## config.mk

```make
export PLATFORM = asap7
export DESIGN_NAME = dmem_arbiter_flat
export DESIGN_NICKNAME = d
export VERILOG_FILES = /design/src/rtl/dmem_arbiter_if.sv /design/src/rtl/dmem_arbiter.sv /design/src/flat_wrapper.sv
export SDC_FILE = /design/constraint.sdc
export NUM_CORES = 1
export LEC_CHECK = 0
export ABC_AREA = 1
export ABC_CLOCK_PERIOD_IN_PS = 255
export BUFFER_PORTS_ARGS = -buffer_cell BUFx2_ASAP7_75t_R
export CAP_MARGIN = 40
export CORE_ASPECT_RATIO = 0.5
export CORE_MARGIN = 1.5
export CORE_UTILIZATION = 30
export CORNER = BC
export DETAILED_ROUTE_END_ITERATION = 10
export SLEW_MARGIN = 20
export SYNTH_ARGS = -nofsm -noshare
export SYNTH_HDL_FRONTEND = slang
export SYNTH_SLANG_ARGS = --single-unit
```

## constraint.sdc

```tcl
# times in ps, capacitances in fF
create_clock -name clk -period 255 [get_ports clk]
set_input_delay 51 -clock clk [delete_from_list [all_inputs] [get_ports clk]]
set_output_delay 51 -clock clk [all_outputs]
set_load 5 [all_outputs]
```

## src/rtl/dmem_arbiter_if.sv

```systemverilog
// Bundle of both requester ports plus the data-memory side of the arbiter.
// The master modport is the environment (requesters and memory); the slave modport is the arbiter.
interface dmem_arbiter_if #(
  parameter int DATA_W = 32,
  parameter int ADDR_W = 32
);
  logic              p0_req;
  logic              p0_we;
  logic [ADDR_W-1:0] p0_addr;
  logic [DATA_W-1:0] p0_wdata;
  logic              p0_ack;
  logic              p0_err;
  logic [DATA_W-1:0] p0_rdata;

  logic              p1_req;
  logic              p1_we;
  logic [ADDR_W-1:0] p1_addr;
  logic [DATA_W-1:0] p1_wdata;
  logic              p1_ack;
  logic              p1_err;
  logic [DATA_W-1:0] p1_rdata;

  logic [ADDR_W-1:0] mem_addr;
  logic [DATA_W-1:0] mem_wdata;
  logic              mem_write;
  logic              mem_read;
  logic [DATA_W-1:0] mem_rdata;

  logic              busy;
  logic              grant;

  modport master (
    output p0_req, p0_we, p0_addr, p0_wdata,
    input  p0_ack, p0_err, p0_rdata,
    output p1_req, p1_we, p1_addr, p1_wdata,
    input  p1_ack, p1_err, p1_rdata,
    input  mem_addr, mem_wdata, mem_write, mem_read,
    output mem_rdata,
    input  busy, grant
  );

  modport slave (
    input  p0_req, p0_we, p0_addr, p0_wdata,
    output p0_ack, p0_err, p0_rdata,
    input  p1_req, p1_we, p1_addr, p1_wdata,
    output p1_ack, p1_err, p1_rdata,
    output mem_addr, mem_wdata, mem_write, mem_read,
    input  mem_rdata,
    output busy, grant
  );
endinterface

```

## src/rtl/dmem_arbiter.sv

```systemverilog
// Two-port round-robin arbiter in front of the single-port data memory.
// One latched request per transaction: IDLE -> ACCESS (one memory cycle) -> RESP (ack), or IDLE -> RESP on error.
module dmem_arbiter #(
  parameter int DATA_W     = 32,
  parameter int ADDR_W     = 32,
  parameter int WORDS_LOG2 = 10
) (
  input  logic         clk,
  input  logic         rst_n,
  dmem_arbiter_if.slave bus
);

  typedef enum logic [1:0] {
    IDLE   = 2'd0,
    ACCESS = 2'd1,
    RESP   = 2'd2
  } state_t;

  state_t state, state_nxt;

  logic              last;
  logic              gnt;
  logic              we_r;
  logic              err_r;
  logic [ADDR_W-1:0] addr_r;
  logic [DATA_W-1:0] wdata_r;
  logic [DATA_W-1:0] rdata0_r;
  logic [DATA_W-1:0] rdata1_r;

  logic              any_req;
  logic              win;
  logic              sel_we;
  logic [ADDR_W-1:0] sel_addr;
  logic [DATA_W-1:0] sel_wdata;
  logic              bad;

  always_comb begin
    any_req   = bus.p0_req | bus.p1_req;
    // On a tie the port that did not win last time goes; otherwise the sole requester.
    win       = (bus.p0_req & bus.p1_req) ? ~last : bus.p1_req;
    sel_we    = win ? bus.p1_we    : bus.p0_we;
    sel_addr  = win ? bus.p1_addr  : bus.p0_addr;
    sel_wdata = win ? bus.p1_wdata : bus.p0_wdata;
    bad       = (sel_addr[1:0] != 2'b00) || ((sel_addr >> (WORDS_LOG2 + 2)) != '0);
  end

  always_comb begin
    state_nxt = state;
    case (state)
      IDLE:    if (any_req) state_nxt = bad ? RESP : ACCESS;
      ACCESS:  state_nxt = RESP;
      RESP:    state_nxt = IDLE;
      default: state_nxt = IDLE;
    endcase
  end

  always_ff @(posedge clk or negedge rst_n) begin
    if (!rst_n) state <= IDLE;
    else        state <= state_nxt;
  end

  always_ff @(posedge clk or negedge rst_n) begin
    if (!rst_n) begin
      last     <= 1'b1;
      gnt      <= 1'b0;
      we_r     <= 1'b0;
      err_r    <= 1'b0;
      addr_r   <= '0;
      wdata_r  <= '0;
      rdata0_r <= '0;
      rdata1_r <= '0;
    end else begin
      if (state == IDLE && any_req) begin
        gnt     <= win;
        last    <= win;
        we_r    <= sel_we;
        addr_r  <= sel_addr;
        wdata_r <= sel_wdata;
        err_r   <= bad;
      end
      if (state == ACCESS && !we_r) begin
        if (gnt) rdata1_r <= bus.mem_rdata;
        else     rdata0_r <= bus.mem_rdata;
      end
    end
  end

  // Strobes are pure state decodes so an asynchronous reset drops them immediately.
  assign bus.mem_addr  = addr_r;
  assign bus.mem_wdata = wdata_r;
  assign bus.mem_write = (state == ACCESS) &  we_r;
  assign bus.mem_read  = (state == ACCESS) & ~we_r;

  assign bus.busy  = (state != IDLE);
  assign bus.grant = gnt;

  assign bus.p0_ack   = (state == RESP) & ~gnt;
  assign bus.p0_err   = (state == RESP) & ~gnt & err_r;
  assign bus.p0_rdata = rdata0_r;
  assign bus.p1_ack   = (state == RESP) &  gnt;
  assign bus.p1_err   = (state == RESP) &  gnt & err_r;
  assign bus.p1_rdata = rdata1_r;

endmodule

```

## src/flat_wrapper.sv

```systemverilog
// flat-port wrapper written by rule: the top's interface ports become plain ports
module dmem_arbiter_flat 
#(
  parameter int DATA_W     = 32,
  parameter int ADDR_W     = 32,
  parameter int WORDS_LOG2 = 10
)
  (clk, rst_n, bus_p0_req, bus_p0_we, bus_p0_addr, bus_p0_wdata, bus_p0_ack, bus_p0_err, bus_p0_rdata, bus_p1_req, bus_p1_we, bus_p1_addr, bus_p1_wdata, bus_p1_ack, bus_p1_err, bus_p1_rdata, bus_mem_addr, bus_mem_wdata, bus_mem_write, bus_mem_read, bus_mem_rdata, bus_busy, bus_grant);
  dmem_arbiter_if #(.DATA_W(DATA_W), .ADDR_W(ADDR_W)) bus_i ();
  input  logic clk;
  input  logic rst_n;
  input wire logic [$bits(bus_i.p0_req)-1:0] bus_p0_req;
  input wire logic [$bits(bus_i.p0_we)-1:0] bus_p0_we;
  input wire logic [$bits(bus_i.p0_addr)-1:0] bus_p0_addr;
  input wire logic [$bits(bus_i.p0_wdata)-1:0] bus_p0_wdata;
  output wire logic [$bits(bus_i.p0_ack)-1:0] bus_p0_ack;
  output wire logic [$bits(bus_i.p0_err)-1:0] bus_p0_err;
  output wire logic [$bits(bus_i.p0_rdata)-1:0] bus_p0_rdata;
  input wire logic [$bits(bus_i.p1_req)-1:0] bus_p1_req;
  input wire logic [$bits(bus_i.p1_we)-1:0] bus_p1_we;
  input wire logic [$bits(bus_i.p1_addr)-1:0] bus_p1_addr;
  input wire logic [$bits(bus_i.p1_wdata)-1:0] bus_p1_wdata;
  output wire logic [$bits(bus_i.p1_ack)-1:0] bus_p1_ack;
  output wire logic [$bits(bus_i.p1_err)-1:0] bus_p1_err;
  output wire logic [$bits(bus_i.p1_rdata)-1:0] bus_p1_rdata;
  output wire logic [$bits(bus_i.mem_addr)-1:0] bus_mem_addr;
  output wire logic [$bits(bus_i.mem_wdata)-1:0] bus_mem_wdata;
  output wire logic [$bits(bus_i.mem_write)-1:0] bus_mem_write;
  output wire logic [$bits(bus_i.mem_read)-1:0] bus_mem_read;
  input wire logic [$bits(bus_i.mem_rdata)-1:0] bus_mem_rdata;
  output wire logic [$bits(bus_i.busy)-1:0] bus_busy;
  output wire logic [$bits(bus_i.grant)-1:0] bus_grant;
  assign bus_i.p0_req = bus_p0_req;
  assign bus_i.p0_we = bus_p0_we;
  assign bus_i.p0_addr = bus_p0_addr;
  assign bus_i.p0_wdata = bus_p0_wdata;
  assign bus_p0_ack = bus_i.p0_ack;
  assign bus_p0_err = bus_i.p0_err;
  assign bus_p0_rdata = bus_i.p0_rdata;
  assign bus_i.p1_req = bus_p1_req;
  assign bus_i.p1_we = bus_p1_we;
  assign bus_i.p1_addr = bus_p1_addr;
  assign bus_i.p1_wdata = bus_p1_wdata;
  assign bus_p1_ack = bus_i.p1_ack;
  assign bus_p1_err = bus_i.p1_err;
  assign bus_p1_rdata = bus_i.p1_rdata;
  assign bus_mem_addr = bus_i.mem_addr;
  assign bus_mem_wdata = bus_i.mem_wdata;
  assign bus_mem_write = bus_i.mem_write;
  assign bus_mem_read = bus_i.mem_read;
  assign bus_i.mem_rdata = bus_mem_rdata;
  assign bus_busy = bus_i.busy;
  assign bus_grant = bus_i.grant;
  dmem_arbiter #(.DATA_W(DATA_W), .ADDR_W(ADDR_W), .WORDS_LOG2(WORDS_LOG2)) u_core (.clk(clk), .rst_n(rst_n), .bus(bus_i));
endmodule
```

==> summary.txt <==
Finish
  – Syn-to-layout area delta: 40.2%
  – Fin cells: 1292
  – Total Nets Final: 1329
  – Footprint of the multi-input gates: 36.6 um2
  – # fillers: 1710
  – Final instance area: 137 um2
  – Layout cell share with drive strength beyond 1: 0.361
  – Register area: 50.8 um2
  – N_diodes: 0

Hold path
  – Worst Hold Class: input port to async pin

STA
  – Sum Neg Setup Slack: 0 ps
  – Max frequency: 4070 MHz
  – Slew margin rel.: 0.576
  – Final worst-path cycle share: 0.963
  – Final Max Slew Viols: 0
  – Final setup viols: 0
  – Clock Skews: 4.96 ps
  – Tightest Pin Transition: 136 ps
  – Final hold viol count: 0
  – RSZ-0062 raised after global routing: no
  – Crit path time final: 245 ps

Detailed routing
  – Detailed Route Iter0 Violations: 188
  – DR vias: 8221
  – DRT Wirelength: 2950 um
  – Post-route DRC: 0
  – Avg WL per Cell: 2.28 um
  – Number of vias per cell: 6.36
  – First drt pass iteration count: 4
  – Post-DRT Antenna Nets: 0

Synthesis
  – Sequential fraction of the synthesis area: 0.521
  – Cells after Synth: 731
  – Mapped cell area: 97.5 um2
  – YS warnings: 1
  – Syn_area_per_cell: 0.133 um2
  – Netlist cell types: 18
  – Number of synthesized register bits: 134

Clocking
  – H-Tree Depth: 4
  – Postcts setup bufs: 0
  – CTS root buffer: BUFx8
  – Clock transition at path regs: 10 ps
  – # clock sinks: 134
  – Skew-Pair Late Insertion Delay: 60 ps
  – Worst-case clock buffer depth: 2
  – TritonCTS clock tree: built
  – CTS Hold Bufs: 0
  – CTS buffer count: 17

Placement
  – DP HPWL: 2300 um
  – Placed instance area: 128 um2
  – IO buf count: 301
  – Placed insts: 1259
  – RePlAce Congestion: 0.588

Worst setup path
  – Reg-to-Reg End: u_core.err_r
  – Critical Path AT: 194 ps
  – Startpoint types: flop
  – Setup CP Type: flop to output port
  – Critical-path cell list: INVx2 > OR2x2 > NOR2x2 > BUFx2
  – Crit-path max cell delay: 50 ps
  – Worst EP required: 204 ps
  – Slowest CP cell: DFFASRHQNx1
  – R2r setup slk: 40 ps
  – CP Buf/Inv Count: 2
  – Critical path's top delay family: flip-flops
  – Reg2Reg Depth: 10
  – R2r startpoint: u_core.last
  – CP endpoint kind: output port
  – Crit path depth: 4
  – CP Max Fanout: 7

Power
  – Leakage: 0.0682 uW
  – VDD IR max: 6.74 mV
  – Power density cells: 19000 nW/um2

GRT
  – Largest net degree at the start of global routing: 61
  – All-Layer GR Usage: 0.0791
  – First-pass GRT wire length: 4360 um
  – Grt total ovfl: 0
  – Vias in the first global route: 8048

Floorplan
  – Row cnt: 46
  – Die width: 28.5 um
  – I/O pin count: 302
  – Die area: 449 um2
  – Core Footprint: 316 um2
  – Die Y: 15.7 um
  – Initial Util: 0.309

Run status
  – Status: finished clean

Job
  – Max_cap viols: 0
## flip-flops by register name, summed over array words and instances, names as in the netlist
| register | flops |
|---|---|
| u_core.bus.mem_wdata | 32 |
| u_core.bus.p1_rdata | 32 |
| u_core.state | 2 |
| u_core.last | 1 |
| u_core.err_r | 1 |
| u_core.we_r | 1 |
| u_core.bus.mem_addr | 32 |
| u_core.bus.p0_rdata | 32 |
| u_core.bus.grant | 1 |
## worst register-to-register path: stages, from the launching register on
cell and delay (ps):
DFFASRHQNx1 49, INVx2 12, AOI21x1 16, BUFx6f 24, NAND2x1 20, NAND2x1 11
NAND2x1 13, NOR3x1 17, NAND2x2 16, OAI21x1 12, NAND2x2 9
## worst max-delay path by stage
| stage | start | to | slack, ps |
|---|---|---|---|
| 4_1_cts | u_core.state[1] | bus_mem_read | 4 |
| 3_5_place_dp | bus_p0_req | u_core.err_r | 31 |
| 3_3_place_gp | bus_p0_req | u_core.err_r | 31 |
| 6_report | u_core.state[1] | bus_mem_read | 10 |
| 5_1_grt | u_core.state[1] | bus_mem_read | 0.6 |
| 2_1_floorplan | u_core.state[0] | u_core.bus.mem_wdata[22] | 43 |
## cell usage in the layout, fill, tap and decap left out
master	n
BUFx2	300
AO21x1	174
INVx1	144
DFFASRHQNx1	134
TIEHIx1	134
AND3x1	66
NAND2x1	52
OA21x2	44
NOR2x1	34
BUFx16f	17
BUFx3	17
AND2x2	9
BUFx6f	9
AOI21x1	8
NAND2x2	6
INVx5	5
CKINVDCx6p67	5
INVx2	4
OAI21x1	4
NOR3x1	2
CKINVDCx5p33	2
INVx4	2
OR2x2	1
NOR2x2	1
BUFx8	1
INVx3	1
## routing by layer
layer / wire, um / GRT usage / share of wire
M2: 888 / 0.136 / 0.30
M3: 1460 / 0.166 / 0.50
M4: 197 / 0.0283 / 0.067
M5: 397 / 0.0587 / 0.13
M6: 0 / 0 / 0
M7: 0 / 0 / 0
## cell usage after synthesis
library cell,instances,area (um2)
AO21x1,174,15.2
INVx1,146,6.39
DFFASRHQNx1,134,50.8
AND3x1,66,5.77
NAND2x1,52,4.55
OA21x2,44,4.49
BUFx2,41,2.99
NOR2x1,35,3.06
AND2x2,9,0.787
AOI21x1,8,0.933
NAND2x2,6,0.875
BUFx3,5,0.437
OAI21x1,4,0.467
INVx2,2,0.117
NOR3x1,2,0.321
BUFx6f,1,0.146
OR2x2,1,0.0875
TIEHIx1,1,0.0437
## cell families after synthesis
logic type | Yosys count | synth area share
other cells | 1 | 0.000449
buf+inv | 195 | 0.103
flops | 134 | 0.521
compound gates | 230 | 0.217
simple gates | 171 | 0.159
## metrics by stage
| step | setup WS, ps | hold WS [ps] | power [uW] | utilization |
|---|---|---|---|---|
| floorplan | 43.4 | 25.2 | 1260 | - |
| global placement | 31.4 | 47.6 | 1500 | 0.405 |
| detailed placement | 30.7 | 47.7 | 1500 | 0.405 |
| CTS | 3.83 | 6.30 | 2610 | 0.432 |
| global route | 0.564 | 3.70 | 2670 | 0.433 |
| finish | 9.56 | 2.79 | 2590 | 0.433 |
## power by group
| part | leakage (uW) | internal, uW | switching (uW) |
|---|---|---|---|
| clock | 0.00672 | 649 | 455 |
| combinational | 0.0469 | 303 | 464 |
| sequential | 0.0147 | 688 | 33.6 |
| total | 0.0682 | 1640 | 952 |
## timing repair
| item | in CTS | in global routing |
|---|---|---|
| gates resized for setup | 1 | 1 |
| pin swaps | 0 | 0 |
| setup endpoints to repair | 1 | 1 |
## layout make-up
class	count	share of cell area
multi-input cells	401	0.268
clock buffers	17	0.0388
inverters	148	0.0478
clock inverters	15	0.0230
well taps	116	0.0248
flip-flops and latches	134	0.372
repair buffers	327	0.183
tie cells	134	0.0429
(Power assumes the default switching activity.)
